This design was run with a modified .lib file in place of the original IHP SG13G2 PDK's. Gate delays, capacitances and power were changed (see the excerpt below), so these are not the results of the original IHP SG13G2. The PDK's .lef, .gds and wire RC files are unchanged.

`config.mk`:
```
export PLATFORM = ihp-sg13g2
export DESIGN_NAME = bankswitch_select
export DESIGN_NICKNAME = d
export VERILOG_FILES = /design/src/rtl/bankswitch_select.sv
export SDC_FILE = /design/constraint.sdc
export NUM_CORES = 1
export LEC_CHECK = 0
export BUFFER_PORTS_ARGS = -buffer_cell sg13g2_buf_2
export CAP_MARGIN = 40
export CELL_PAD_IN_SITES_DETAIL_PLACEMENT = 0
export CELL_PAD_IN_SITES_GLOBAL_PLACEMENT = 1
export CORE_MARGIN = 24
export CORE_UTILIZATION = 40
export CTS_BUF_LIST = sg13g2_buf_16
export CTS_CLUSTER_DIAMETER = 200
export CTS_CLUSTER_SIZE = 6
export DETAILED_ROUTE_END_ITERATION = 7
export LIB_FILES = /design/modified/sg13g2_stdcell_typ_1p20V_25C.lib
export PLACE_DENSITY = 0.71
export REMOVE_ABC_BUFFERS = 1
export SYNTH_ARGS = -nofsm -noshare
export SYNTH_HDL_FRONTEND = slang
export SYNTH_SLANG_ARGS = --single-unit
```
`constraint.sdc`:
```
create_clock -name clk_i -period 2.85 [get_ports clk_i]
set_input_delay 0.285 -clock clk_i [delete_from_list [all_inputs] [get_ports clk_i]]
set_output_delay 0.285 -clock clk_i [all_outputs]
set_load 0.05 [all_outputs]
```
`src/rtl/bankswitch_select.sv`:
```
// Classifies a freshly loaded ROM image into a bank-switching scheme code from its size, detector hits and a superchip heuristic.
// Latency: load_done to type_valid is SETTLE_CYCLES+2 clocks. No backpressure: one byte is accepted per ena, and the mapper waits for type_valid.
module bankswitch_select #(
    parameter int SETTLE_CYCLES = 4,
    parameter int SC_BYTES      = 128
) (
    input  logic        clk_i,
    input  logic        reset_i,
    input  logic        load_start_i,
    input  logic        ena_i,
    input  logic [14:0] addr_i,
    input  logic [7:0]  data_i,
    input  logic        load_done_i,
    input  logic        match_e0_i,
    input  logic        match_fe_i,
    output logic [3:0]  bs_type_o,
    output logic        sc_o,
    output logic [15:0] rom_size_o,
    output logic        type_valid_o,
    output logic        busy_o
);

    localparam logic [3:0]  SETTLE_W   = 4'(SETTLE_CYCLES);
    localparam logic [15:0] SC_BYTES_W = 16'(SC_BYTES);

    typedef enum logic [2:0] {
        ST_IDLE,
        ST_LOAD,
        ST_SETTLE,
        ST_DECIDE,
        ST_DONE
    } state_t;

    state_t      state_q;
    logic [15:0] count_q;
    logic [3:0]  settle_q;
    logic [7:0]  ref_q;
    logic        sc_ok_q;
    logic        f_e0_q;
    logic        f_fe_q;
    logic [3:0]  bs_type_q;
    logic        sc_q;
    logic [15:0] rom_size_q;
    logic        type_valid_q;
    logic        busy_q;

    logic        sc_eff;
    logic [3:0]  bs_type_d;
    logic        sc_d;
    logic        in_sc_window;

    assign sc_eff       = sc_ok_q && (count_q >= SC_BYTES_W);
    assign in_sc_window = ({1'b0, addr_i} < SC_BYTES_W);

    always_comb begin
        bs_type_d = 4'd15;
        if (count_q >= 16'd1 && count_q <= 16'd2048) begin
            bs_type_d = 4'd0;
        end else begin
            case (count_q)
                16'd4096:  bs_type_d = 4'd1;
                16'd8192:  bs_type_d = f_e0_q ? 4'd4 : (f_fe_q ? 4'd5 : (sc_eff ? 4'd3 : 4'd2));
                16'd12288: bs_type_d = 4'd6;
                16'd16384: bs_type_d = sc_eff ? 4'd8 : 4'd7;
                16'd32768: bs_type_d = sc_eff ? 4'd10 : 4'd9;
                default:   bs_type_d = 4'd15;
            endcase
        end
        sc_d = (bs_type_d == 4'd3) || (bs_type_d == 4'd8) || (bs_type_d == 4'd10);
    end

    always_ff @(posedge clk_i) begin
        if (reset_i) begin
            state_q      <= ST_IDLE;
            count_q      <= 16'd0;
            settle_q     <= 4'd0;
            ref_q        <= 8'd0;
            sc_ok_q      <= 1'b0;
            f_e0_q       <= 1'b0;
            f_fe_q       <= 1'b0;
            bs_type_q    <= 4'd1;
            sc_q         <= 1'b0;
            rom_size_q   <= 16'd0;
            type_valid_q <= 1'b0;
            busy_q       <= 1'b0;
        end else if (load_start_i) begin
            // A new image restarts from any state, including mid-load or mid-settle.
            state_q      <= ST_LOAD;
            count_q      <= 16'd0;
            settle_q     <= 4'd0;
            ref_q        <= 8'd0;
            sc_ok_q      <= 1'b1;
            f_e0_q       <= 1'b0;
            f_fe_q       <= 1'b0;
            type_valid_q <= 1'b0;
            busy_q       <= 1'b1;
        end else begin
            case (state_q)
                ST_LOAD: begin
                    if (ena_i) begin
                        if (count_q != 16'hFFFF) begin
                            count_q <= count_q + 16'd1;
                        end
                        if (in_sc_window) begin
                            if (addr_i == 15'd0) begin
                                ref_q <= data_i;
                            end else if (data_i != ref_q) begin
                                sc_ok_q <= 1'b0;
                            end
                        end
                    end
                    if (match_e0_i) f_e0_q <= 1'b1;
                    if (match_fe_i) f_fe_q <= 1'b1;
                    if (load_done_i) begin
                        state_q  <= ST_SETTLE;
                        settle_q <= SETTLE_W;
                    end
                end
                ST_SETTLE: begin
                    // Detector pipelines may still report a hit after the last byte.
                    if (match_e0_i) f_e0_q <= 1'b1;
                    if (match_fe_i) f_fe_q <= 1'b1;
                    if (settle_q == 4'd0) begin
                        state_q <= ST_DECIDE;
                    end else begin
                        settle_q <= settle_q - 4'd1;
                    end
                end
                ST_DECIDE: begin
                    bs_type_q    <= bs_type_d;
                    sc_q         <= sc_d;
                    rom_size_q   <= count_q;
                    type_valid_q <= 1'b1;
                    busy_q       <= 1'b0;
                    state_q      <= ST_DONE;
                end
                ST_IDLE, ST_DONE: begin
                    state_q <= state_q;
                end
                default: begin
                    state_q <= ST_IDLE;
                end
            endcase
        end
    end

    assign bs_type_o    = bs_type_q;
    assign sc_o         = sc_q;
    assign rom_size_o   = rom_size_q;
    assign type_valid_o = type_valid_q;
    assign busy_o       = busy_q;

endmodule
```
`ihp-sg13g2_excerpts/config.mk`:
```
# Some lines of ihp-sg13g2/config.mk
# A value set with ?= is a default, which the design's own settings replace.
export DONT_USE_CELLS += \
sg13g2_lgcp_1 \
sg13g2_sighold \
sg13g2_slgcp_1 \
sg13g2_dfrbp_2
export IO_PLACER_V ?= Metal2
export IO_PLACER_H ?= Metal3
export MIN_ROUTING_LAYER    ?= Metal2
export MAX_ROUTING_LAYER    ?= Metal5
```
`ihp-sg13g2_excerpts/tech.lef`:
```
# Some lines of ihp-sg13g2/lef/sg13g2_tech.lef
LAYER Metal2
  TYPE ROUTING ;
  DIRECTION VERTICAL ;
  PITCH 0.48 ;
  WIDTH 0.20 ;
END Metal2
LAYER Metal3
  TYPE ROUTING ;
  DIRECTION HORIZONTAL ;
  PITCH 0.42 ;
  WIDTH 0.20 ;
END Metal3
LAYER Metal4
  TYPE ROUTING ;
  DIRECTION VERTICAL ;
  PITCH 0.48 ;
  WIDTH 0.20 ;
END Metal4
LAYER Metal5
  TYPE ROUTING ;
  DIRECTION HORIZONTAL ;
  PITCH 0.42 ;
  WIDTH 0.20 ;
END Metal5
# Some lines of ihp-sg13g2/lef/sg13g2_stdcell.lef
SITE CoreSite
  CLASS CORE ;
  SIZE 0.48 BY 3.78 ;
END CoreSite
```
`ihp-sg13g2_excerpts/setRC.tcl`:
```
# Some lines of ihp-sg13g2/setRC.tcl
# Resistance in kohm and capacitance in pF, per um of wire. Final timing uses extracted values instead.
set_layer_rc -layer Metal2 -resistance 2.53519E-03 -capacitance 1.69121E-04
set_layer_rc -layer Metal3 -resistance 1.54329E-03 -capacitance 1.82832E-04
set_layer_rc -layer Metal4 -resistance 6.31424E-04 -capacitance 1.66454E-04
set_layer_rc -layer Metal5 -resistance 6.84051E-04 -capacitance 8.57431E-05
set_wire_rc -signal -resistance 2.07259E-03 -capacitance 1.73072E-04
set_wire_rc -clock -resistance 2.48603E-03 -capacitance 1.44812E-04
```
`ihp-sg13g2_excerpts/modified/cells.lib`:
```
/* modified .lib: these are not the original PDK's values */
/* An excerpt, not the whole library; the values are the modified ones that the flow read. Cells:
   for some kinds of gate, the type with the most total area after synthesis. It also covers part of
   the worst setup path after layout. Delay tables are given for some arcs of that path, cut to the
   rows and columns near its slews and loads. The other tables are samples, cut to their first index
   points. Other cells, attributes and tables are omitted. */
/* /design/modified/sg13g2_stdcell_typ_1p20V_25C.lib (modified) */
library (sg13g2_stdcell_typ_1p20V_25C) {
  delay_model : table_lookup;
  capacitive_load_unit (1,pf);
  leakage_power_unit : "1pW";
  time_unit : "1ns";
  voltage_unit : "1V";
  input_threshold_pct_fall : 50;
  input_threshold_pct_rise : 50;
  nom_voltage : 1.2;
  output_threshold_pct_fall : 50;
  output_threshold_pct_rise : 50;
  slew_lower_threshold_pct_fall : 20;
  slew_lower_threshold_pct_rise : 20;
  slew_upper_threshold_pct_fall : 80;
  slew_upper_threshold_pct_rise : 80;
  power_lut_template (POWER_7x7ds1) {
    variable_1 : input_transition_time;
    variable_2 : total_output_net_capacitance;
  }
  lu_table_template (TIMING_DELAY_7x7ds1) {
    variable_1 : input_net_transition;
    variable_2 : total_output_net_capacitance;
  }
  power_lut_template (passive_POWER_7x1ds1) {
    variable_1 : input_transition_time;
  }
  cell (sg13g2_a21oi_2) {
    area : 14.5152;
    pin (Y) {
      direction : "output";
      function : "!((A1*A2)+B1)";
      timing () {
        related_pin : "A2";
        timing_sense : negative_unate;
        timing_type : combinational;
        cell_fall (TIMING_DELAY_7x7ds1) {
          index_1 ("0.0186, 0.0966, 0.174, 0.3294");
          index_2 ("0.001, 0.0468");
          values ( \
            "0.0688254, 0.233093", \
            "0.116104, 0.296277", \
            "0.146416, 0.35081", \
            "0.18808, 0.44087" \
          );
        }
      }
    }
    pin (A1) {
      direction : "input";
      capacitance : 0.00517361;
    }
    pin (A2) {
      direction : "input";
      capacitance : 0.00541145;
    }
    pin (B1) {
      direction : "input";
      capacitance : 0.0050197;
    }
  }
  cell (sg13g2_a22oi_1) {
    area : 10.8486;
    cell_leakage_power : 247.18;
    pin (Y) {
      direction : "output";
      function : "!((A1*A2)+(B1*B2))";
      internal_power () {
        related_pin : "B2";
        rise_power (POWER_7x7ds1) {
          index_1 ("0.0186, 0.0966, 0.174");
          index_2 ("0.001, 0.0234");
          values ( \
            "0.00481702, 0.00527188", \
            "0.00432408, 0.00485096", \
            "0.00442163, 0.00481483" \
          );
        }
      }
    }
    pin (A1) {
      direction : "input";
      capacitance : 0.00276221;
    }
    pin (A2) {
      direction : "input";
      capacitance : 0.00275516;
    }
    pin (B1) {
      direction : "input";
      capacitance : 0.0027037;
    }
    pin (B2) {
      direction : "input";
      capacitance : 0.0026837;
    }
  }
  cell (sg13g2_and2_1) {
    area : 9.072;
    cell_leakage_power : 232.561;
    pin (X) {
      direction : "output";
      function : "(A*B)";
    }
    pin (A) {
      direction : "input";
      capacitance : 0.0033816;
    }
    pin (B) {
      direction : "input";
      capacitance : 0.00337304;
    }
  }
  cell (sg13g2_and3_2) {
    area : 12.7008;
    pin (X) {
      direction : "output";
      function : "(A*B*C)";
      timing () {
        related_pin : "C";
        timing_sense : positive_unate;
        timing_type : combinational;
        cell_rise (TIMING_DELAY_7x7ds1) {
          index_1 ("0.0966, 0.174, 0.3294");
          index_2 ("0.001, 0.0468");
          values ( \
            "0.18759, 0.295506", \
            "0.215278, 0.324699", \
            "0.258987, 0.372528" \
          );
        }
      }
    }
    pin (A) {
      direction : "input";
      capacitance : 0.00339743;
    }
    pin (B) {
      direction : "input";
      capacitance : 0.00335687;
    }
    pin (C) {
      direction : "input";
      capacitance : 0.00336203;
    }
  }
  cell (sg13g2_buf_1) {
    area : 7.2576;
    cell_leakage_power : 112.523;
    pin (X) {
      direction : "output";
      function : "A";
      timing () {
        related_pin : "A";
        timing_sense : positive_unate;
        timing_type : combinational;
        cell_fall (TIMING_DELAY_7x7ds1) {
          index_1 ("0.0966, 0.174");
          index_2 ("0.039, 0.0648, 0.108");
          values ( \
            "0.182398, 0.241561, 0.34043", \
            "0.204478, 0.263798, 0.362628" \
          );
        }
      }
    }
    pin (A) {
      direction : "input";
      capacitance : 0.00244446;
    }
  }
  cell (sg13g2_dfrbpq_1) {
    area : 48.9888;
    cell_leakage_power : 980.191;
    pin (Q) {
      direction : "output";
      function : "IQ";
      timing () {
        related_pin : "CLK";
        timing_sense : non_unate;
        timing_type : rising_edge;
        cell_rise (TIMING_DELAY_7x7ds1) {
          index_1 ("0.0186, 0.0966");
          index_2 ("0.001, 0.0234, 0.039");
          values ( \
            "0.303245, 0.429819, 0.513852", \
            "0.376133, 0.503822, 0.58808" \
          );
        }
      }
    }
    pin (CLK) {
      direction : "input";
      capacitance : 0.00290816;
      internal_power () {
        rise_power (passive_POWER_7x1ds1) {
          index_1 ("0.0186, 0.0966, 0.174");
          values ( \
            "0.0124829, 0.0120464, 0.0120762" \
          );
        }
      }
    }
    pin (D) {
      direction : "input";
      capacitance : 0.0014906;
    }
    pin (RESET_B) {
      direction : "input";
      capacitance : 0.00534099;
    }
    ff (IQ,IQN) {
      clear : "RESET_B'";
      clocked_on : "CLK";
      next_state : "D";
    }
  }
  cell (sg13g2_inv_1) {
    area : 5.4432;
    cell_leakage_power : 74.9738;
    pin (Y) {
      direction : "output";
      function : "!(A)";
      timing () {
        related_pin : "A";
        timing_sense : negative_unate;
        timing_type : combinational;
        cell_rise (TIMING_DELAY_7x7ds1) {
          index_1 ("0.0186, 0.0966");
          index_2 ("0.001, 0.0234");
          values ( \
            "0.0217986, 0.0899907", \
            "0.0422234, 0.135022" \
          );
        }
      }
    }
    pin (A) {
      direction : "input";
      capacitance : 0.00275275;
    }
  }
  cell (sg13g2_mux2_1) {
    area : 18.144;
    cell_leakage_power : 394.142;
    pin (X) {
      direction : "output";
      function : "(!S*A0)+(S*A1)";
      timing () {
        related_pin : "A0";
        timing_sense : positive_unate;
        timing_type : combinational;
        cell_rise (TIMING_DELAY_7x7ds1) {
          index_1 ("0.0186, 0.0966");
          index_2 ("0.001, 0.0234, 0.039");
          values ( \
            "0.115866, 0.219437, 0.284538", \
            "0.16795, 0.272008, 0.337251" \
          );
        }
      }
    }
    pin (A0) {
      direction : "input";
      capacitance : 0.00255811;
    }
    pin (A1) {
      direction : "input";
      capacitance : 0.00265384;
    }
    pin (S) {
      direction : "input";
      capacitance : 0.00464629;
    }
  }
  cell (sg13g2_nand2_1) {
    area : 7.2576;
    cell_leakage_power : 142.18;
    pin (Y) {
      direction : "output";
      function : "!(A*B)";
    }
    pin (A) {
      direction : "input";
      capacitance : 0.00346312;
    }
    pin (B) {
      direction : "input";
      capacitance : 0.00357374;
    }
  }
  cell (sg13g2_nand3_1) {
    area : 9.072;
    pin (Y) {
      direction : "output";
      function : "!(A*B*C)";
      timing () {
        related_pin : "A";
        timing_sense : negative_unate;
        timing_type : combinational;
        cell_fall (TIMING_DELAY_7x7ds1) {
          index_1 ("0.0966, 0.174");
          index_2 ("0.001, 0.0234");
          values ( \
            "0.0694206, 0.217081", \
            "0.0856332, 0.252329" \
          );
        }
      }
    }
    pin (A) {
      direction : "input";
      capacitance : 0.00345572;
    }
    pin (B) {
      direction : "input";
      capacitance : 0.00361139;
    }
    pin (C) {
      direction : "input";
      capacitance : 0.003575;
    }
  }
  cell (sg13g2_nor2_1) {
    area : 7.2576;
    cell_leakage_power : 111.947;
    pin (Y) {
      direction : "output";
      function : "!(A+B)";
      internal_power () {
        related_pin : "B";
        rise_power (POWER_7x7ds1) {
          index_1 ("0.0186, 0.0966, 0.174");
          index_2 ("0.001, 0.0234");
          values ( \
            "0.00328496, 0.00389937", \
            "0.00316228, 0.00352688", \
            "0.00338889, 0.00349435" \
          );
        }
      }
    }
    pin (A) {
      direction : "input";
      capacitance : 0.00282783;
    }
    pin (B) {
      direction : "input";
      capacitance : 0.00271473;
    }
  }
  cell (sg13g2_nor2b_2) {
    area : 12.7008;
    pin (Y) {
      direction : "output";
      function : "!(A+!B_N)";
      timing () {
        related_pin : "B_N";
        timing_sense : positive_unate;
        timing_type : combinational;
        cell_rise (TIMING_DELAY_7x7ds1) {
          index_1 ("0.174, 0.3294");
          index_2 ("0.001, 0.0468");
          values ( \
            "0.161686, 0.317109", \
            "0.203941, 0.361187" \
          );
        }
      }
    }
    pin (A) {
      direction : "input";
      capacitance : 0.00527463;
    }
    pin (B_N) {
      direction : "input";
      capacitance : 0.00249284;
    }
  }
  cell (sg13g2_o21ai_1) {
    area : 9.072;
    cell_leakage_power : 167.165;
    pin (Y) {
      direction : "output";
      function : "!((A1+A2)*B1)";
      timing () {
        related_pin : "A1";
        timing_sense : negative_unate;
        timing_type : combinational;
        cell_rise (TIMING_DELAY_7x7ds1) {
          index_1 ("0.0966, 0.174");
          index_2 ("0.001, 0.0234, 0.039");
          values ( \
            "0.114418, 0.307238, 0.436406", \
            "0.136661, 0.340518, 0.470159" \
          );
        }
      }
    }
    pin (A1) {
      direction : "input";
      capacitance : 0.00401214;
    }
    pin (A2) {
      direction : "input";
      capacitance : 0.00397531;
    }
    pin (B1) {
      direction : "input";
      capacitance : 0.00381946;
    }
  }
  cell (sg13g2_or2_1) {
    area : 9.072;
    cell_leakage_power : 148.215;
    pin (X) {
      direction : "output";
      function : "(A+B)";
      timing () {
        related_pin : "A";
        timing_sense : positive_unate;
        timing_type : combinational;
        cell_rise (TIMING_DELAY_7x7ds1) {
          index_1 ("0.0186, 0.0966, 0.174");
          index_2 ("0.001, 0.0234, 0.039");
          values ( \
            "0.057494, 0.124788, 0.169089", \
            "0.095401, 0.163229, 0.207584", \
            "0.119847, 0.188561, 0.232875" \
          );
        }
      }
    }
    pin (A) {
      direction : "input";
      capacitance : 0.00293781;
    }
    pin (B) {
      direction : "input";
      capacitance : 0.00273357;
    }
  }
  cell (sg13g2_tiehi) {
    area : 7.2576;
    cell_leakage_power : 109.164;
    pin (L_HI) {
      direction : "output";
      function : "1";
    }
  }
  cell (sg13g2_xor2_1) {
    area : 14.5152;
    cell_leakage_power : 266.136;
    pin (X) {
      direction : "output";
      function : "(A^B)";
      timing () {
        related_pin : "A";
        timing_sense : non_unate;
        timing_type : combinational;
        cell_rise (TIMING_DELAY_7x7ds1) {
          index_1 ("0.0186, 0.0966, 0.174");
          index_2 ("0.001, 0.0234, 0.039");
          values ( \
            "0.0645988, 0.209734, 0.309136", \
            "0.0960736, 0.246144, 0.34587", \
            "0.115335, 0.276793, 0.377354" \
          );
        }
      }
    }
    pin (A) {
      direction : "input";
      capacitance : 0.00580272;
    }
    pin (B) {
      direction : "input";
      capacitance : 0.00518697;
    }
  }
}
```
# results with the modified .lib
Cells and area after synthesis, for the excerpt's cell types
Cells by type: dfrbpq_1 (count 57, total area 2792.4 µm²); nor2_1 (count 33, total area 239.5 µm²); a22oi_1 (count 22, total area 238.7 µm²); o21ai_1 (count 25, total area 226.8 µm²); xor2_1 (count 12, total area 174.2 µm²); nand2_1 (count 21, total area 152.4 µm²); a21oi_2 (count 9, total area 130.6 µm²); inv_1 (count 22, total area 119.8 µm²); nand3_1 (count 13, total area 117.9 µm²); buf_1 (count 8, total area 58.1 µm²); and2_1 (count 5, total area 45.4 µm²); or2_1 (count 5, total area 45.4 µm²); mux2_1 (count 1, total area 18.1 µm²); and3_2 (count 1, total area 12.7 µm²); nor2b_2 (count 1, total area 12.7 µm²); tiehi (count 1, total area 7.3 µm²); types not in the excerpt (19) (count 76, total area 863.7 µm²); total (count 312, total area 5255.5 µm²).

Slew, load and delay along the final worst setup path
Loads are pin plus wire capacitance. Wire resistance can move a delay away from a plain table lookup.

Path kind: register -> register. Launch clock arrival: 0.2203 ns.

Arcs: dfrbpq_1 (arc CLK->Q, edge in and out rise->rise, input wire delay 0.0000 ns, input transition 0.0229 ns, output load 0.0218 pF, cell delay 0.4250 ns, arrival at the output 0.6453 ns); nor2b_2 (arc B_N->Y, edge in and out rise->rise, input wire delay 0.0001 ns, input transition 0.1856 ns, output load 0.0235 pF, cell delay 0.2411 ns, arrival at the output 0.8864 ns); and3_2 (arc C->X, edge in and out rise->rise, input wire delay 0.0002 ns, input transition 0.1554 ns, output load 0.0296 pF, cell delay 0.2763 ns, arrival at the output 1.1629 ns); nand3_1 (arc A->Y, edge in and out rise->fall, input wire delay 0.0004 ns, input transition 0.1039 ns, output load 0.0140 pF, cell delay 0.1578 ns, arrival at the output 1.3211 ns); buf_1 (arc A->X, edge in and out fall->fall, input wire delay 0.0001 ns, input transition 0.1467 ns, output load 0.0456 pF, cell delay 0.2112 ns, arrival at the output 1.5325 ns); o21ai_1 (arc A1->Y, edge in and out fall->rise, input wire delay 0.0005 ns, input transition 0.1506 ns, output load 0.0069 pF, cell delay 0.1823 ns, arrival at the output 1.7154 ns); a21oi_2 (arc A2->Y, edge in and out rise->fall, input wire delay 0.0001 ns, input transition 0.1440 ns, output load 0.0025 pF, cell delay 0.1409 ns, arrival at the output 1.8563 ns).

Arrival time: 1.8563 ns. Required time: 2.7913 ns. Slack: 0.9350 ns.

# results with the modified .lib
==> out/qor.tcl <==
set qor(post_route_design_area_um2) 6940
set qor(finalSetupTns_ns) 0
set qor(die_x_um) 163
set qor(worst_setup_hold_path_clk_slew_ns) 0.02
set qor(pin_count) 53
set qor(drive_gt1_share_pct) 19.0
set qor(r2r_end) {ref_q[4]$_SDFFE_PP0P_}
set qor(initial_core_util_pct) 42.0
set qor(layout.filler_cells) 720
set qor(numCtsBuffers) 17
set qor(avgSynthCellArea_um2) 16.8
set qor(cts_max_level) 4
set qor(dp_cells) 423
set qor(finalWorstPathRequiredPeriod_ns) 1.91
set qor(core_area_um2) 12500
set qor(post-layout-total-power_mw) 2.73
set qor(endpoint_kind) {flip-flop}
set qor(power_density_nw_per_um2) 393
set qor(final_core_util_pct) 55.4
set qor(totalWireLength_um) 9710
set qor(cells_resized_by_post_cts_repair) 0
set qor(cts.repair_timing.setup_buffer_count) 0
set qor(die-area_um2) 26500
set qor(worst_clock_skew_ns) 0.00490
set qor(cp-startpoint) {state_q[0]$_SDFFE_PP0P_}
set qor(mostFrequentLayoutCells) {sg13g2_dfrbpq_1, sg13g2_tiehi, sg13g2_buf_2}
set qor(failed_checks) {fanout limit}
set qor(setup_repair_after_global_routing_missed_its_margin) {false}
set qor(worstHoldStart) {reset_i}
set qor(skew_pair_late_insertion_delay_ns) 0.22
set qor(holdWs_ns) 0.279
set qor(antenna_violating_nets_post_route) 0
set qor(yosysWarnings) 1
set qor(synth.yosys.seq_area_share_pct) 53.1
set qor(slew_headroom_pct) 87.8
set qor(cp.required_ns) 2.79
set qor(worst_path_max_delay_cell) {sg13g2_dfrbpq_1}
set qor(critical_path.startpoint_type) {flip-flop}
set qor(final.period_utilization_pct) 67.2
set qor(instances_no_fill) 447
set qor(flow.area_growth_from_synthesis_pct) 32.0
set qor(post_synth_inst_count) 312
set qor(synthDominantCellAreaShare_pct) 53.1
set qor(critical_path_buf_inv_count) 1
set qor(placementRows) 29
set qor(hold_end) {state_q[0]$_SDFFE_PP0P_}
set qor(timing.critical_path.arrival_ns) 1.86
set qor(preCtsSetupSlack_ns) 0.931
set qor(worstReg2RegStart) {state_q[0]$_SDFFE_PP0P_}
set qor(ys_seq_elements) 57
set qor(count_of_cells_along_the_worst_register_to_register_path) 6
set qor(remaining_drc_errors) 0
set qor(cts_root_buf) {sg13g2_buf_16}
set qor(drv_fanout) 1
set qor(path_max_fanout) 8
set qor(path_cells) {nor2b_2 > and3_2 > nand3_1 > buf_1 > o21ai_1 > a21oi_2}
set qor(post_cts_hold_buffer_count) 0
set qor(grt_start_max_net_pins) 17
set qor(grt_pass1_vias) 2603
set qor(clock_sink_count) 57
set qor(cts_tree) {done}
set qor(antenna_found_initial) 0
set qor(total_leakage_power_nw) 681
set qor(diodes) 0
set qor(power.ir.vdd_worst_v) 0.00329
set qor(place_area_um2) 6130
set qor(whs_path_depth) 2
set qor(detailedPlacementHpwl_um) 7620
set qor(max-clock-path-buffers) 2
set qor(synth.largest_area_cell) {sg13g2_dfrbpq_1}
set qor(number_of_library_cell_types_mapped_by_synthesis) 35
set qor(fp.dieH_um) 163
set qor(gp_congestion) 0.565
set qor(worst_path_dominant_cell_family) {simple AND/OR/NAND/NOR gates}
set qor(first_pass_iters) 4
set qor(groute.usage.overall_pct) 5.34
set qor(drtIter0Drc) 76
set qor(maxCapViolations) 0
set qor(grt-ovfl-total) 0
set qor(achievable-frequency_ghz) 0.522
set qor(netlist_area_um2) 5260
set qor(hold_path_class) {in2reg}
set qor(vias) 2410
set qor(slew_at_the_pin_closest_to_its_max_slew_limit_ns) 0.306
set qor(vias_per_cell) 5.39
set qor(drv_slew) 0
set qor(status) {finished with violations}
set qor(yosys-top-cells-area) {sg13g2_dfrbpq_1, sg13g2_nor2_1, sg13g2_a22oi_1}
set qor(critical_path.max_stage_delay_ns) 0.42
set qor(postLayoutSetupSlackWorst_ns) 0.935
set qor(taps) 0
set qor(nets) 472
set qor(setup_viol) 0
set qor(finalHoldViolCount) 0
set qor(setup.reg_to_reg.worst_slack_ns) 0.94
set qor(io_buffer_count) 52
set qor(grt_first_pass_wirelength_um) 15800
set qor(criticalPathCategory) {reg2reg}
set qor(route.detailed.wl_per_inst_um) 21.7
-- how the worst max path moves through the flow --
stage,endpoint,slack [ns],cells after the start
after floorplan,ref_q[0]$_SDFFE_PP0P_,0.97,6
final,ref_q[4]$_SDFFE_PP0P_,0.94,6
after global routing,rom_size_o[4]$_SDFFE_PP0P_,0.74,7
after detailed placement,ref_q[4]$_SDFFE_PP0P_,0.93,6
after global placement,rom_size_o[4]$_SDFFE_PP0P_,0.96,7
after CTS,ref_q[4]$_SDFFE_PP0P_,0.90,6
-- report_power, final --
part           total, mW  switching (mW)  internal [mW]
clock network       1.42           0.324           1.10
registers           1.23         0.00369           1.23
logic             0.0671          0.0370         0.0301
-- sequential cells by signal (all words and copies together), names as in the netlist, 3 cells and up --
register    flops
rom_size_o     16
settle_q        4
state_q         3
bs_type_o       4
ref_q           8
count_q        16
-- synth_stat cells (all sizes together) --
library cell	instances
buf	12
a21oi	22
and4	2
nor2b	8
o21ai	25
inv	22
nand3	13
and2	5
xor2	12
nand3b	4
a21o	1
nand2	21
or3	2
nand2b	5
nand4	5
xnor2	10
and3	3
nor2	36
nor4	10
or2	5
tiehi	1
dfrbpq	57
or4	1
a22oi	22
mux2	1
nor3	7
-- routing by layer --
| metal | wire length, µm | vias to the layer above | global-route usage (%) |
|---|---|---|---|
| Metal5 | 0 | - | 0 |
| Metal4 | 151 | 0 | 0 |
| Metal3 | 4690 | 30 | 9.32 |
| Metal2 | 4860 | 1045 | 12.3 |
| Metal1 | - | 1335 | - |
-- area by class of cell --
type | count | area, µm² | share of cell area, %
clock buffer | 17 | 771 | 11.1
clock inverter | 7 | 38.1 | 0.549
inverter | 22 | 120 | 1.73
multi-input combinational | 220 | 2220 | 32.0
sequential | 57 | 2790 | 40.2
tie | 57 | 414 | 5.96
timing repair buffer | 67 | 581 | 8.37
-- cell families (layout without fill, tap and decap cells) --
logic type	after synthesis	in the layout	synth area share (%)
compound gates	70	70	13.8
flops	57	57	53.1
simple gates	127	127	22.0
mux	1	1	0.345
other cells	1	57	0.138
buf+inv	34	113	4.45
xor+xnor	22	22	6.08
Power figures use the tool's default switching activity.
